==> config.mk <==
export PLATFORM = asap7
export DESIGN_NAME = branch_resolve_unit_flat
export DESIGN_NICKNAME = d
export VERILOG_FILES = /design/src/rtl/branch_pkg.sv /design/src/rtl/branch_resolve_unit_if.sv /design/src/rtl/branch_pht.sv /design/src/rtl/branch_resolve_unit.sv /design/src/flat_wrapper.sv
export SDC_FILE = /design/constraint.sdc
export NUM_CORES = 1
export LEC_CHECK = 0
export BUFFER_PORTS_ARGS = -buffer_cell BUFx3_ASAP7_75t_R
export CELL_PAD_IN_SITES_DETAIL_PLACEMENT = 0
export CELL_PAD_IN_SITES_GLOBAL_PLACEMENT = 1
export CORE_AREA = 1 1 19.8 23.7
export CORNER = BC
export CTS_CLUSTER_DIAMETER = 25
export DETAILED_ROUTE_END_ITERATION = 10
export DIE_AREA = 0 0 20.8 24.7
export HOLD_SLACK_MARGIN = 6.0
export PLACE_DENSITY_LB_ADDON = 0.1
export SETUP_SLACK_MARGIN = 15.0
export SLEW_MARGIN = 30
export SYNTH_ARGS = -nofsm -noshare
export SYNTH_HDL_FRONTEND = slang
export SYNTH_SLANG_ARGS = --single-unit
export TNS_END_PERCENT = 50
==> constraint.sdc <==
# times in ps, capacitances in fF
create_clock -name clk -period 667 [get_ports clk]
set_input_delay 200.1 -clock clk [delete_from_list [all_inputs] [get_ports clk]]
set_output_delay 200.1 -clock clk [all_outputs]
set_load 3 [all_outputs]
==> src/rtl/branch_pkg.sv <==
// Shared branch-resolution types: condition codes and 2-bit predictor counter encoding.
package branch_pkg;

  typedef enum logic [2:0] {
    BR_BEQ    = 3'd0,
    BR_BNE    = 3'd1,
    BR_BLEZ   = 3'd2,
    BR_BGTZ   = 3'd3,
    BR_BLTZ   = 3'd4,
    BR_BGEZ   = 3'd5,
    BR_ALWAYS = 3'd6,
    BR_RSVD   = 3'd7
  } brOp_t;

  typedef logic [1:0] cnt_t;

  localparam cnt_t CNT_SNT   = 2'b00;
  localparam cnt_t CNT_WNT   = 2'b01;
  localparam cnt_t CNT_WT    = 2'b10;
  localparam cnt_t CNT_ST    = 2'b11;
  localparam cnt_t PHT_RESET = CNT_WNT;

  // Saturating step toward the resolved direction.
  function automatic cnt_t cntNext(input cnt_t c, input logic tk);
    if (tk) return (c == CNT_ST) ? CNT_ST : cnt_t'(c + 2'd1);
    else    return (c == CNT_SNT) ? CNT_SNT : cnt_t'(c - 2'd1);
  endfunction

endpackage

==> src/rtl/branch_resolve_unit_if.sv <==
// Request/response handshake bundle between decode, the branch resolver and PC select.
interface branch_resolve_unit_if #(
  parameter int unsigned AW    = 32,
  parameter int unsigned DW    = 32,
  parameter int unsigned IMM_W = 16
);
  logic             in_valid;
  logic             in_ready;
  logic [AW-1:0]    pc;
  logic [IMM_W-1:0] imm;
  logic [DW-1:0]    rs_val;
  logic [DW-1:0]    rt_val;
  logic [2:0]       br_op;
  logic             pred_taken;
  logic             out_valid;
  logic             out_ready;
  logic             taken;
  logic [AW-1:0]    target;
  logic [AW-1:0]    next_pc;
  logic             mispredict;

  modport master (
    output in_valid, pc, imm, rs_val, rt_val, br_op, pred_taken, out_ready,
    input  in_ready, out_valid, taken, target, next_pc, mispredict
  );

  modport slave (
    input  in_valid, pc, imm, rs_val, rt_val, br_op, pred_taken, out_ready,
    output in_ready, out_valid, taken, target, next_pc, mispredict
  );
endinterface

==> src/rtl/branch_pht.sv <==
// Pattern history table of 2-bit saturating counters: async read port, one sync update port.
module branch_pht
  import branch_pkg::*;
#(
  parameter int unsigned DEPTH = 16,
  parameter int unsigned IW    = 4
) (
  input  logic          clk,
  input  logic          rst,
  input  logic [IW-1:0] rdIdx,
  output logic          rdTaken,
  input  logic          updEn,
  input  logic [IW-1:0] updIdx,
  input  logic          updTaken
);

  cnt_t cnt [DEPTH];

  always_ff @(posedge clk or posedge rst) begin
    if (rst) begin
      for (int unsigned i = 0; i < DEPTH; i++) cnt[i] <= PHT_RESET;
    end else if (updEn) begin
      cnt[updIdx] <= cntNext(cnt[updIdx], updTaken);
    end
  end

  // Reads see the pre-update value when colliding with an update.
  assign rdTaken = cnt[rdIdx][1];

endmodule

==> src/rtl/branch_resolve_unit.sv <==
// Two-stage branch resolver: target adder, condition evaluation, mispredict flag and PHT training.
module branch_resolve_unit
  import branch_pkg::*;
#(
  parameter int unsigned AW        = 32,
  parameter int unsigned DW        = 32,
  parameter int unsigned IMM_W     = 16,
  parameter int unsigned SHIFT     = 2,
  parameter int unsigned PHT_DEPTH = 16
) (
  input  logic                  clk,
  input  logic                  rst,
  branch_resolve_unit_if.slave  bus,
  input  logic                  flush,
  input  logic [AW-1:0]         lookup_pc,
  output logic                  lookup_taken
);

  localparam int unsigned IW = $clog2(PHT_DEPTH);

  logic          s1Valid, s1Taken, s1Pred;
  logic [AW-1:0] s1PcPlus4, s1Target;
  logic [IW-1:0] s1Idx;

  logic          s2Valid, s2Taken, s2Mis;
  logic [AW-1:0] s2Target, s2NextPc;
  logic [IW-1:0] s2Idx;

  logic          s2Adv, s1Adv, accept, condTaken;
  logic [AW-1:0] pcPlus4, brTarget, immExt;
  logic          unusedLookupBits;

  assign s2Adv  = !s2Valid || bus.out_ready;
  assign s1Adv  = !s1Valid || s2Adv;
  assign bus.in_ready = s1Adv && !flush;
  assign accept = bus.in_valid && bus.in_ready;

  // Target arithmetic wraps modulo 2^AW.
  assign immExt   = AW'($signed(bus.imm));
  assign pcPlus4  = bus.pc + AW'(4);
  assign brTarget = pcPlus4 + (immExt << SHIFT);

  // Sign-based tests avoid signed/unsigned mixing in the comparisons.
  always_comb begin
    condTaken = 1'b0;
    case (brOp_t'(bus.br_op))
      BR_BEQ:    condTaken = (bus.rs_val == bus.rt_val);
      BR_BNE:    condTaken = (bus.rs_val != bus.rt_val);
      BR_BLEZ:   condTaken = bus.rs_val[DW-1] || (bus.rs_val == '0);
      BR_BGTZ:   condTaken = !bus.rs_val[DW-1] && (bus.rs_val != '0);
      BR_BLTZ:   condTaken = bus.rs_val[DW-1];
      BR_BGEZ:   condTaken = !bus.rs_val[DW-1];
      BR_ALWAYS: condTaken = 1'b1;
      default:   condTaken = 1'b0;
    endcase
  end

  always_ff @(posedge clk or posedge rst) begin
    if (rst) begin
      s1Valid   <= 1'b0;
      s1Taken   <= 1'b0;
      s1Pred    <= 1'b0;
      s1PcPlus4 <= '0;
      s1Target  <= '0;
      s1Idx     <= '0;
      s2Valid   <= 1'b0;
      s2Taken   <= 1'b0;
      s2Mis     <= 1'b0;
      s2Target  <= '0;
      s2NextPc  <= '0;
      s2Idx     <= '0;
    end else if (flush) begin
      s1Valid <= 1'b0;
      s2Valid <= 1'b0;
    end else begin
      if (s2Adv) begin
        s2Valid <= s1Valid;
        if (s1Valid) begin
          s2Taken  <= s1Taken;
          s2Target <= s1Target;
          s2NextPc <= s1Taken ? s1Target : s1PcPlus4;
          s2Mis    <= (s1Taken != s1Pred);
          s2Idx    <= s1Idx;
        end
      end
      if (s1Adv) begin
        s1Valid <= accept;
        if (accept) begin
          s1Taken   <= condTaken;
          s1Pred    <= bus.pred_taken;
          s1PcPlus4 <= pcPlus4;
          s1Target  <= brTarget;
          s1Idx     <= bus.pc[SHIFT +: IW];
        end
      end
    end
  end

  assign bus.out_valid  = s2Valid;
  assign bus.taken      = s2Taken;
  assign bus.target     = s2Target;
  assign bus.next_pc    = s2NextPc;
  assign bus.mispredict = s2Mis;

  assign unusedLookupBits = ^lookup_pc;

  // Flush wins over a same-cycle output handshake, so no training then.
  branch_pht #(
    .DEPTH (PHT_DEPTH),
    .IW    (IW)
  ) u_pht (
    .clk      (clk),
    .rst      (rst),
    .rdIdx    (lookup_pc[SHIFT +: IW]),
    .rdTaken  (lookup_taken),
    .updEn    (s2Valid && bus.out_ready && !flush),
    .updIdx   (s2Idx),
    .updTaken (s2Taken)
  );

endmodule

==> src/flat_wrapper.sv <==
// flat-port wrapper written by rule: the top's interface ports become plain ports
module branch_resolve_unit_flat import branch_pkg::*;
#(
  parameter int unsigned AW        = 32,
  parameter int unsigned DW        = 32,
  parameter int unsigned IMM_W     = 16,
  parameter int unsigned SHIFT     = 2,
  parameter int unsigned PHT_DEPTH = 16
)
  (clk, rst, flush, lookup_pc, lookup_taken, bus_in_valid, bus_pc, bus_imm, bus_rs_val, bus_rt_val, bus_br_op, bus_pred_taken, bus_out_ready, bus_in_ready, bus_out_valid, bus_taken, bus_target, bus_next_pc, bus_mispredict);
  branch_resolve_unit_if #(.AW(AW), .DW(DW), .IMM_W(IMM_W)) bus_i ();
  input  logic clk;
  input  logic rst;
  input  logic flush;
  input  logic [AW-1:0] lookup_pc;
  output logic lookup_taken;
  input wire logic [$bits(bus_i.in_valid)-1:0] bus_in_valid;
  input wire logic [$bits(bus_i.pc)-1:0] bus_pc;
  input wire logic [$bits(bus_i.imm)-1:0] bus_imm;
  input wire logic [$bits(bus_i.rs_val)-1:0] bus_rs_val;
  input wire logic [$bits(bus_i.rt_val)-1:0] bus_rt_val;
  input wire logic [$bits(bus_i.br_op)-1:0] bus_br_op;
  input wire logic [$bits(bus_i.pred_taken)-1:0] bus_pred_taken;
  input wire logic [$bits(bus_i.out_ready)-1:0] bus_out_ready;
  output wire logic [$bits(bus_i.in_ready)-1:0] bus_in_ready;
  output wire logic [$bits(bus_i.out_valid)-1:0] bus_out_valid;
  output wire logic [$bits(bus_i.taken)-1:0] bus_taken;
  output wire logic [$bits(bus_i.target)-1:0] bus_target;
  output wire logic [$bits(bus_i.next_pc)-1:0] bus_next_pc;
  output wire logic [$bits(bus_i.mispredict)-1:0] bus_mispredict;
  assign bus_i.in_valid = bus_in_valid;
  assign bus_i.pc = bus_pc;
  assign bus_i.imm = bus_imm;
  assign bus_i.rs_val = bus_rs_val;
  assign bus_i.rt_val = bus_rt_val;
  assign bus_i.br_op = bus_br_op;
  assign bus_i.pred_taken = bus_pred_taken;
  assign bus_i.out_ready = bus_out_ready;
  assign bus_in_ready = bus_i.in_ready;
  assign bus_out_valid = bus_i.out_valid;
  assign bus_taken = bus_i.taken;
  assign bus_target = bus_i.target;
  assign bus_next_pc = bus_i.next_pc;
  assign bus_mispredict = bus_i.mispredict;
  branch_resolve_unit #(.AW(AW), .DW(DW), .IMM_W(IMM_W), .SHIFT(SHIFT), .PHT_DEPTH(PHT_DEPTH)) u_core (.clk(clk), .rst(rst), .bus(bus_i), .flush(flush), .lookup_pc(lookup_pc), .lookup_taken(lookup_taken));
endmodule
## Word-level counts from Yosys, hierarchy flattened

Cells that the tools add are included.

| word-level totals | value |
|---|---|
| register bits after elaboration | 174 |
| input bits | 153 |
| word-level logic and storage cells | 88 |

| cells by class | value |
|---|---|
| add/sub/neg operators | 4 |
| $lt $le $gt $ge | 3 |
| eq/ne operators | 10 |
| multiplexer cells | 19 |
| bitwise gates (word level) | 3 |
| reductions and logical operators | 21 |

Operators with widths:

| kind | count |
|---|---|
| adder 32 x 3 -> 32 bit, second input constant | 1 |
| adder 32 bit | 1 |
| bitwise mux 32 bit | 1 |
| == test 32 bit | 1 |
| logical NOT 32 bit | 1 |
| two-way mux 32 bit | 1 |
| != test 32 bit | 1 |
| nonzero test 32 bit | 1 |
| two-way mux 2 bit | 9 |
| binary-select mux 2 bit (select 4 bit) | 2 |
| >= comparator 5 bit, second input constant | 2 |
| NOT 4 -> 5 bit | 2 |
| == test 3 bit, second input constant | 3 |
| demux 2 bit (select 4 bit) | 1 |
| case mux 1 bit (7 select lines) | 1 |
| == test 3 x 2 -> 1 bit, second input constant | 2 |
| logical AND 1 bit | 6 |
| AND reduction 3 bit | 2 |
| less-than comparator 5 x 1 -> 1 bit, second input constant | 1 |
| logical NOT 1 bit | 4 |
| two-way mux 1 bit | 4 |
| nonzero test 2 bit | 2 |
| == test 3 x 1 -> 1 bit, second input constant | 1 |
| logical NOT 3 bit | 1 |
| 7 further kinds | 9 |

## Depth between registers and ports, before layout

Gate-level depths: netlist (run 1).

| logic depth | value |
|---|---|
| word-level depth | 9 |
| mapped depth | 13 |
| depth with buffers taken out | 12 |

## Cells and area by module

A second synthesis (run 1) with hierarchy kept.

| unflattened totals | value |
|---|---|
| cell total of the unflattened synthesis | 1,414 |
| area, all modules | 188.796 µm² |

By module, submodules not included:

| module | times used | cells an instance | area an instance (µm²) | seq. area each (µm²) |
|---|---|---|---|---|
| branch_resolve_unit | 1 | 1,172 | 155.481 | 52.313 |
| branch_pht | 1 | 242 | 33.315 | 12.131 |

## Least setup slack after synthesis (run 1)

OpenSTA, ideal clock, no wires.

| timing | value |
|---|---|
| kind | input to output |
| start | in lookup_pc[2] |
| end | out lookup_taken |
| arrival | 319.5 ps |
| path slack | 147.4 ps |
| cell stages on the path | 6 |
| path buffers | 1 |
| cells stage by stage | BUFx2 -> NAND2x1 -> OA211x2 -> OR3x1 -> OA211x2 -> AO21x1 |

| on the way | value |
|---|---|
| longest elaborated chain between the ends | 4 |

Ends and longest elaborated chain:

| what | line | RTL |
|---|---|---|
| start: declaration | flat_wrapper.sv:15 | `input logic [AW-1:0] lookup_pc;` |
| NOT 4 -> 5 bit (implied by the code) | branch_pht.sv:28 | `assign rdTaken = cnt[rdIdx][1];` |
| binary-select mux 2 bit (select 4 bit) | branch_pht.sv:28 |  |
| two-way mux 2 bit (implied by the code) (2 in series) | branch_pht.sv:28 |  |
| end: declaration | flat_wrapper.sv:16 | `output logic lookup_taken;` |

Every way passes these cells. The select of a mux whose other input is x is not followed.

## Final worst setup path (run 1)

| timing | value |
|---|---|
| start | in lookup_pc[3] |
| end | out lookup_taken |

Same word-level chain as after synthesis.

==> reports/metrics.yaml, run 1 <==
worst_setup_path:
  r2r_start: "u_core.s2Idx[1]"
  reg2regPathDepth: 9
  worst_path_max_delay_cell: "OA211x2"
  r2r_end: "u_core.u_pht.cnt[12]"
  required_ps: 467
  startpoint: "lookup_pc[3]"
  crit_path_max_incr_delay_ps: 26
  start_kind: "input port"
  arrival_ps: 331
  r2r_slack_ps: 324
  cp.buffers_inverters: 3
  crit_type: "in -> out"
  cp_num_cells: 7
  crit_path_end: "lookup_taken"
  crit_path_cell_trace: "BUFx3, INVx1, OA211x2, OR3x1, OA211x2, AO21x1, BUFx3"
  crit_family: "compound AO/OA/AOI/OAI gates"
  cp_max_fo: 11
  worstSetupEndpointType: "primary output"
yosys:
  seq_area_frac_synth_pct: 36.79
  ys_types: 53
  syn_inst: 1302
  synth_comb_area_leader: "simple AND/OR/NAND/NOR gates"
  synth-xor-area-share_pct: 9.963
  synth_compound_area_share_pct: 22.50
  yosys.area_share.simple_pct: 22.78
  synthArstFlopShare_pct: 100.0
  syn_area_um2: 175.2
  synthFlopType: "DFFASRHQNx1"
  yosysWarnings: 1
  syn-mean-instance-area_um2: 0.1345
  synth_adder_area_share_pct: 0.6825
  synth_top_area_share_pct: 36.79
  synth_seq_cells: 170
  synth_area_leaders: "DFFASRHQNx1 37%, NAND2x1 7.5%, OA21x2 7.5%, XNOR2x2 5.4%, AO21x1 4.6%"
  synth_area_leader_cell: "DFFASRHQNx1"
timing:
  maxSlewHeadroom_pct: 32.77
  min_period_over_period_pct: 79.65
  fmax_ghz: 1.882
  layout_min_cycle_time_ps: 531.2
  grt_setup_unrepaired: "no"
  fin_skew_ps: 6.088
  tightestPinTransition_ps: 215.1
  finalHoldViolCount: 0
  timing.setup.tns_ps: 0
  slew_violations: 0
  setup_viol: 0
floorplan:
  start_util_pct: 41.71
  die_area_um2: 513.8
  rows: 83
  die_h_um: 24.70
  core_um2: 419.9
  io_pins: 222
  fp.dieW_um: 20.80
pwr:
  intPower_w: 0.0009877
  power.share.sequential_pct: 34.4
  p_clk_share_pct: 29.8
  power_density_mw_per_mm2: 7170
  peakVddDrop_mv: 3.226
  switchingPower_w: 0.0005074
  total_power_w: 0.001495
  combPwrFrac_pct: 35.9
  p_leak_nw: 118.8
  switching_share_pct: 33.94
cts:
  path_clk_slew_ps: 11
  holdBufCountCts: 0
  cts_sinks: 170
  cts_setup_buffers: 0
  cts_tree: "done"
  root_buffer: "BUFx8"
  h-tree-depth: 4
  cts-resized-gates: 0
  clkLatencyLatePin_ps: 61
  cts_buffers: 17
  cts_buffer_depth: 2
run_status:
  status: "finished clean"
placed_design:
  io_buffers: 193
  dp.cells: 1769
  place_area_um2: 201.0
  dp_hpwl_um: 3053
  gp_congestion: 0.5698
drt:
  vias: 12700
  ant_nets: 0
  drc_errors: 0
  routed_wl_um: 3974
  wl_per_cell_um: 2.207
  first_pass_iters: 4
  first_iter_violations: 384
  via_per_inst: 7.051
global_route:
  overflow: 0
  grt_max_degree: 84
  grtUsageTotal_pct: 9.385
  grt_pass1_vias: 11610
  grt_pass1_wl_um: 6199
flow_run:
  max_cap_violations: 0
layout:
  antenna_cells: 0
  drive_gt1_share_pct: 38.84
  mostFrequentLayoutCells: "196 x BUFx3, 170 x DFFASRHQNx1, 170 x TIEHIx1"
  stdcell_count: 1801
  final_common_cell: "BUFx3"
  syn_to_final_growth_pct: 19.04
  final_nets: 1777
  fin_area_um2: 208.5
min_path:
  hold_start: "u_core.u_pht.cnt[14]"
  hold_class: "reg -> reg"
## power groups by stage
stage | sequential [W] | clock [W] | combinational [W]
final | 0.000514 | 0.000445 | 0.000536
after global routing | 0.000518 | 0.000465 | 0.000562
after CTS | 0.000514 | 0.000451 | 0.000539
after detailed placement | 0.000521 | 0 | 0.000538
after global placement | 0.000522 | 0 | 0.000532
after floorplan | 0.000509 | 0 | 0.000413
## synthesized netlist by cell type (13+ instances only)
master and instances:
DFFASRHQNx1 170, INVx1 162, NAND2x1 151, OA21x2 128, AO21x1 92, BUFx2 66, XNOR2x2 59, OA211x2 55
NOR2x1 43, XOR2x2 40, OR2x2 39, AND2x2 37, AND3x1 32, OR4x1 32, OR3x1 31, AND4x1 19
AOI21x1 15, OAI22x1 13
## worst reg2reg max path: cells and delay by family (launching register included)
kind	cells	stage delay [ps]
adders and majority gates	1	37
DFF	1	90
buffers and inverters	2	42
AOI/OAI and AO/OA	2	36
and+or+nand+nor	4	125
## sequential cells by signal (all words and copies together), names as in the netlist, 4 cells and up
signal and cells:
u_core.u_pht.cnt 32, u_core.bus.target 30, u_core.s1Idx 4, u_core.bus.next_pc 32
u_core.s2Idx 4, u_core.s1Target 32, u_core.s1PcPlus4 30
## cells by family (layout without fill, tap and decap cells)
logic type,Yosys count,count (layout)
xor+xnor,108,108
fa+ha+maj,8,8
other cells,1,170
compound gates,357,357
simple gates,423,423
flops,170,170
buf+inv,235,399
## per-layer routing
layer	wire length (um)	global-route usage [%]
M2	1641	22.53
M3	1875	17.83
M4	308	2.907
M5	149	2.930
M6	0	0
M7	0	0
## worst min-delay path by stage
stage                      endpoint  depth (start not counted)  slack (ps)
2_1_floorplan  u_core.u_pht.cnt[14]                          1          40
3_3_place_gp   u_core.u_pht.cnt[14]                          1          41
3_5_place_dp   u_core.u_pht.cnt[14]                          1          42
4_1_cts        u_core.u_pht.cnt[14]                          1          42
5_1_grt        u_core.u_pht.cnt[14]                          1          43
6_report       u_core.u_pht.cnt[14]                          1          43
## through the flow
stage               setup WS, ps  hold slack [ps]  utilization (%)
floorplan                  147.4            39.59                -
global placement           135.8            41.42            47.50
detailed placement         134.8            42.17            47.88
CTS                        136.7            42.36            49.66
global route               131.2            43.09            49.66
finish                     135.8            42.84            49.66
## cell type report
cell class / instances / area, um^2
fill: 2305 / 211.4
multi-input combinational: 896 / 98.04
sequential: 170 / 64.44
timing repair buffer: 205 / 19.16
tie: 170 / 7.436
inverter: 162 / 7.130
clock buffer: 19 / 5.774
tap: 166 / 4.841
clock inverter: 13 / 1.706
No activity file was read; power rests on OpenSTA's default activity.
==> inputs of run 2 (changes only) <==
Settings changed: CORE_AREA 1 1 19.8 23.7 to 1 1 19 22.7, DIE_AREA 0 0 20.8 24.7 to 0 0 20 23.7.
Clock period 667 ps to 511 ps, I/O delays scaled along.
==> run 2 against run 1 <==
Power up 30%. Register-to-register slack worse by 160 ps. Non-clock buffer count is the same. Clock power grew 29%. Worst hold slack got worse by 1.6 ps. Count of clock-buffer cells in the layout grew 7. Clock skew down 0.69 ps. Critical endpoint unchanged.
==> reports/metrics.yaml, run 2 (synthesized netlist as in run 1, its figures left out) <==
run_status:
  status: "finished clean"
layout:
  final_nets: 1777
  drive_gt1_share_pct: 38.86
  stdcell_count: 1794
  syn_to_final_growth_pct: 18.25
  antenna_cells: 0
  final_common_cell: "BUFx3"
  mostFrequentLayoutCells: "199 x BUFx3, 170 x DFFASRHQNx1, 170 x TIEHIx1"
timing:
  finalHoldViolCount: 0
  fmax_ghz: 2.296
  grt_setup_unrepaired: "no"
  slew_violations: 0
  whs_ps: 41.26
  maxSlewHeadroom_pct: 35.20
  min_period_over_period_pct: 85.22
  fin_skew_ps: 5.402
  setup_viol: 0
  tightestPinTransition_ps: 207.4
  layout_min_cycle_time_ps: 435.5
  fin_ws_ps: 75.54
  timing.setup.tns_ps: 0
drt:
  m3_length_um: 1865
  routed_wl_um: 3907
  wl_m4_um: 293
  vias: 12680
  first_iter_violations: 363
  wl_per_cell_um: 2.178
  via_per_inst: 7.069
  ant_nets: 0
  first_pass_iters: 4
  m2Wirelength_um: 1591
  drc_errors: 0
worst_setup_path:
  cp.buffers_inverters: 3
  r2r_slack_ps: 163
  start_kind: "input port"
  worstSetupEndpointType: "primary output"
  crit_path_cell_trace: "BUFx3, INVx1, OA211x2, OR3x1, OA211x2, AO21x1, BUFx3"
  crit_type: "in -> out"
  worst_path_max_delay_cell: "OA211x2"
  cp_max_fo: 11
  required_ps: 358
  arrival_ps: 282
  crit_path_max_incr_delay_ps: 26
  crit_family: "compound AO/OA/AOI/OAI gates"
placed_design:
  dp_hpwl_um: 3006
  dp.cells: 1762
  io_buffers: 193
  gp_congestion: 0.5510
  dp_slack_ps: 47.42
cts:
  cts_setup_buffers: 0
  root_buffer: "BUFx8"
  cts_tree: "done"
  cts_buffer_depth: 2
  cts-resized-gates: 0
  cts_buffers: 17
  clkLatencyLatePin_ps: 60
  cts_sinks: 170
  holdBufCountCts: 0
  h-tree-depth: 4
  path_clk_slew_ps: 10
floorplan:
  die_h_um: 23.70
  start_util_pct: 45.23
  io_pins: 222
  die_area_um2: 474.0
  fp.dieW_um: 20
  rows: 80
  core_um2: 387.2
global_route:
  grt_pass1_wl_um: 6125
  grt_max_degree: 65
  grt_pass1_vias: 11530
  overflow: 0
  grtUsageTotal_pct: 10.01
flow_run:
  max_cap_violations: 0
pwr:
  peakVddDrop_mv: 3.218
  power_density_mw_per_mm2: 9357
  p_leak_nw: 117.6
min_path:
  hold_class: "reg -> reg"
-- run 2: changes by cell type in the layout (fill, tap and decap cells not counted), moves of 2 or more --
| cell | delta |
|---|---|
| INVx5 | -7 |
| BUFx2 | +5 |
| BUFx16f | -3 |
| BUFx3 | +3 |
| INVx3 | +3 |
| CKINVDCx5p33 | -2 |
| INVx4 | -2 |
-- run 2: path summary, 6_finish.rpt --
kind	cells past startpoint	start	endpoint
max	7	lookup_pc[3]	lookup_taken
min	1	u_core.u_pht.cnt[14]	u_core.u_pht.cnt[14]
max reg2reg	9	u_core.s2Idx[1]	u_core.u_pht.cnt[12]
min reg2reg	1	u_core.u_pht.cnt[14]	u_core.u_pht.cnt[14]
max in group asynchronous	3	rst	u_core.u_pht.cnt[16]
min in group asynchronous	2	rst	u_core.bus.target[22]
-- run 2: layer usage --
metal,track usage [%],share of wire [%],vias to the layer above
M4,2.213,7.5,112
M6,0,0,0
M7,0,0,-
M1,-,-,4872
M5,3.368,4.0,0
M3,19.71,48,601
M2,23.91,41,7096
-- run 2: area by class of cell --
cell class | count | area (um^2)
fill | 2164 | 180.1
multi-input combinational | 896 | 98.04
sequential | 170 | 64.44
timing repair buffer | 205 | 18.46
tie | 170 | 7.436
inverter | 162 | 7.144
clock buffer | 26 | 6.546
tap | 160 | 4.666
clock inverter | 5 | 0.3937
-- run 2: power by group --
group          leakage, nW  internal (W)  switching, W  total [W]
Clock                 6.70      0.000363      0.000208   0.000572
Sequential            20.5      0.000593     0.0000778   0.000671
Combinational         90.4      0.000350      0.000345   0.000695
-- run 2: through the flow --
stage          total power [W]  utilization [%]  cell area (um^2)
2_1_floorplan         0.001203                -             182.6
3_3_place_gp          0.001373            51.61             199.9
3_5_place_dp          0.001376            51.61             199.9
4_1_cts               0.001948            53.40             206.8
5_1_grt               0.001999            53.49             207.1
6_report              0.001938            53.49             207.1
-- run 2: worst reg2reg max path, stage by stage (launching register included) --
cell,delay (ps)
DFFASRHQNx1,89
INVx1,40
NAND2x1,57
OAI22x1,19
OR4x1,30
AND4x1,17
INVx1,8
MAJx2,36
OR3x1,21
OA21x2,16
==> inputs of run 3 (changes only) <==
Settings changed: CORE_AREA 1 1 19 22.7 to 1 1 19.4 23.3, DIE_AREA 0 0 20 23.7 to 0 0 20.4 24.3, SETUP_SLACK_MARGIN 15.0 to default, SYNTH_HIERARCHICAL from default to 1, SYNTH_MINIMUM_KEEP_SIZE from default to 0.
==> run 3 against run 2 <==
Sequential share of layout area shrank 1.7 points. Synthesized area grew 7.8%. Synthesized cell count grew 8.6%. Combinational power grew 9.2%. Wire length grew 8.3%. Highest routed layer unchanged. Final cell count grew 5.8%. Non-clock buffer count grew 8. Clock skew grew 1.2 ps. Via count grew 9.1%. Clock power grew 4.0%. Global-route usage grew 0.33 points.
==> reports/metrics.yaml, run 3 <==
global_route:
  grtUsageTotal_pct: 10.34
  overflow: 0
  grt_pass1_vias: 12620
  grt_pass1_wl_um: 6593
  grt_max_degree: 77
yosys:
  synth-xor-area-share_pct: 8.340
  synth_adder_area_share_pct: 0.4556
  synth_top_area_share_pct: 34.13
  synthArstFlopShare_pct: 100.0
  synth_compound_area_share_pct: 25.68
  synth_area_leaders: "DFFASRHQNx1 34%, NAND2x1 8.4%, OA21x2 6.8%, AO21x1 5.0%, OA211x2 4.6%"
  yosys.area_share.simple_pct: 23.19
  syn-mean-instance-area_um2: 0.1335
  synthTopCellsByCount: "181 x NAND2x1, 170 x DFFASRHQNx1, 164 x INVx1"
  synth_comb_area_leader: "compound AO/OA/AOI/OAI gates"
  seq_area_frac_synth_pct: 34.13
  syn_area_um2: 188.8
  synth_area_leader_cell: "DFFASRHQNx1"
  synth.most_common_cell: "NAND2x1"
  yosysWarnings: 34
  synthFlopType: "DFFASRHQNx1"
  ys_types: 52
  synth_seq_cells: 170
  syn_inst: 1414
worst_setup_path:
  worst_path_max_delay_cell: "OA211x2"
  crit_path_max_incr_delay_ps: 27
  cp.buffers_inverters: 2
  crit_family: "simple AND/OR/NAND/NOR gates"
  arrival_ps: 277
  crit_type: "in -> out"
  crit_path_cell_trace: "BUFx3, NAND2x1, OA211x2, OR3x1, AND3x1, OR2x2, BUFx3"
  cpMostUsedCell: "BUFx3"
  required_ps: 358
  start_kind: "input port"
  worstSetupEndpointType: "primary output"
  cp_max_fo: 16
drt:
  m3_length_um: 2073
  wl_m4_um: 284
  m2Wirelength_um: 1711
  wl_per_cell_um: 2.229
  vias: 13840
  via_per_inst: 7.290
  first_pass_iters: 6
  first_iter_violations: 269
  drc_errors: 0
  ant_nets: 0
  routed_wl_um: 4230
timing:
  layout_min_cycle_time_ps: 430.0
  fin_ws_ps: 81.01
  maxSlewHeadroom_pct: 34.78
  grt_setup_unrepaired: "no"
  finalHoldViolCount: 0
  timing.setup.tns_ps: 0
  fin_skew_ps: 6.602
  setup_viol: 0
  slew_violations: 0
  min_period_over_period_pct: 84.15
  fmax_ghz: 2.326
  tightestPinTransition_ps: 208.7
flow_run:
  max_cap_violations: 0
floorplan:
  io_pins: 222
  die_area_um2: 495.7
  die_h_um: 24.30
  core_um2: 406.5
  rows: 82
  fp.dieW_um: 20.40
  start_util_pct: 46.45
placed_design:
  dp_hpwl_um: 3294
  dp_slack_ps: 36.80
  io_buffers: 193
  gp_congestion: 0.5670
pwr:
  switching_share_pct: 33.20
  p_clk_share_pct: 29.5
  total_power_w: 0.002016
  p_leak_nw: 125.1
  combPwrFrac_pct: 37.7
  peakVddDrop_mv: 4.772
  intPower_w: 0.001346
  power_density_mw_per_mm2: 9199
  power.share.sequential_pct: 32.8
  switchingPower_w: 0.0006694
layout:
  fill_cells: 2287
  final_common_cell: "BUFx3"
  final_nets: 1875
  syn_to_final_growth_pct: 16.07
  mostFrequentLayoutCells: "208 x BUFx3, 180 x NAND2x1, 170 x DFFASRHQNx1, 170 x TIEHIx1, 163 x INVx1"
  drive_gt1_share_pct: 38.87
  antenna_cells: 0
run_status:
  status: "finished clean"
cts:
  cts_tree: "done"
  cts_sinks: 170
  root_buffer: "BUFx8"
  h-tree-depth: 4
  cts_buffer_depth: 2
  clkLatencyLatePin_ps: 61
  cts-resized-gates: 0
  cts_buffers: 17
  path_clk_slew_ps: 12
  cts_setup_buffers: 0
  holdBufCountCts: 0
min_path:
  hold_class: "reg -> reg"
==> run 3: worst paths after layout <==
kind | cells past startpoint | startpoint | to | slack (ps)
worst max register to register | 9 | u_core/s2Idx[1] | u_core/u_pht/cnt[8] | 206
worst min register to register | 1 | u_core/s1PcPlus4[3] | u_core/s1PcPlus4[3] | 41
worst max-delay path | 7 | lookup_pc[2] | lookup_taken | 81
max in group asynchronous | 2 | rst | u_core/u_pht/cnt[14] | 283
min in group asynchronous | 2 | rst | u_core/bus.out_valid | 91
worst min-delay path | 1 | u_core/s1PcPlus4[3] | u_core/s1PcPlus4[3] | 41
==> run 3: routing by layer <==
layer	vias to the layer above	global-route usage, %	share of wire, %
M1	5321	-	-
M2	7753	24.63	40
M3	645	20.84	49
M4	117	2.391	6.7
M5	0	2.712	3.8
M6	0	0	0
M7	-	0	0
==> run 3: power by group through the flow <==
stage | registers, W | logic, W | clock network [W]
floorplan | 0.000662 | 0.000615 | 0
global placement | 0.000670 | 0.000753 | 0
detailed placement | 0.000671 | 0.000757 | 0
CTS | 0.000662 | 0.000760 | 0.000603
global route | 0.000667 | 0.000794 | 0.000617
finish | 0.000662 | 0.000759 | 0.000595
==> run 3: per-stage QoR <==
step           std cells  hold WS (ps)  utilization (%)  area (um^2)
2_1_floorplan       1582         38.36                -        196.1
3_3_place_gp        1864         39.70            52.02        211.4
3_5_place_dp        1864         40.22            52.02        211.4
4_1_cts             1896         40.40            53.82        218.8
5_1_grt             1898         41.58            53.91        219.1
6_report            1898         40.58            53.91        219.1
==> run 3: kinds of logic after synthesis <==
family	after synthesis
and+or+nand+nor	467
xor gates and xnor gates	98
AOI/OAI and AO/OA	414
DFF	170
other	2
adders and majority gates	6
buffers and inverters	257
==> run 3: layout make-up <==
| type | count | area [um^2] | area share [%] |
|---|---|---|---|
| Multi-Input combinational cell | 985 | 108.9 | 49.71 |
| Sequential cell | 170 | 64.44 | 29.41 |
| Timing Repair Buffer | 213 | 18.98 | 8.663 |
| Tie cell | 170 | 7.436 | 3.393 |
| Inverter | 164 | 7.203 | 3.287 |
| Clock buffer | 25 | 6.721 | 3.067 |
| Tap cell | 164 | 4.782 | 2.182 |
| Clock inverter | 7 | 0.6269 | 0.2861 |
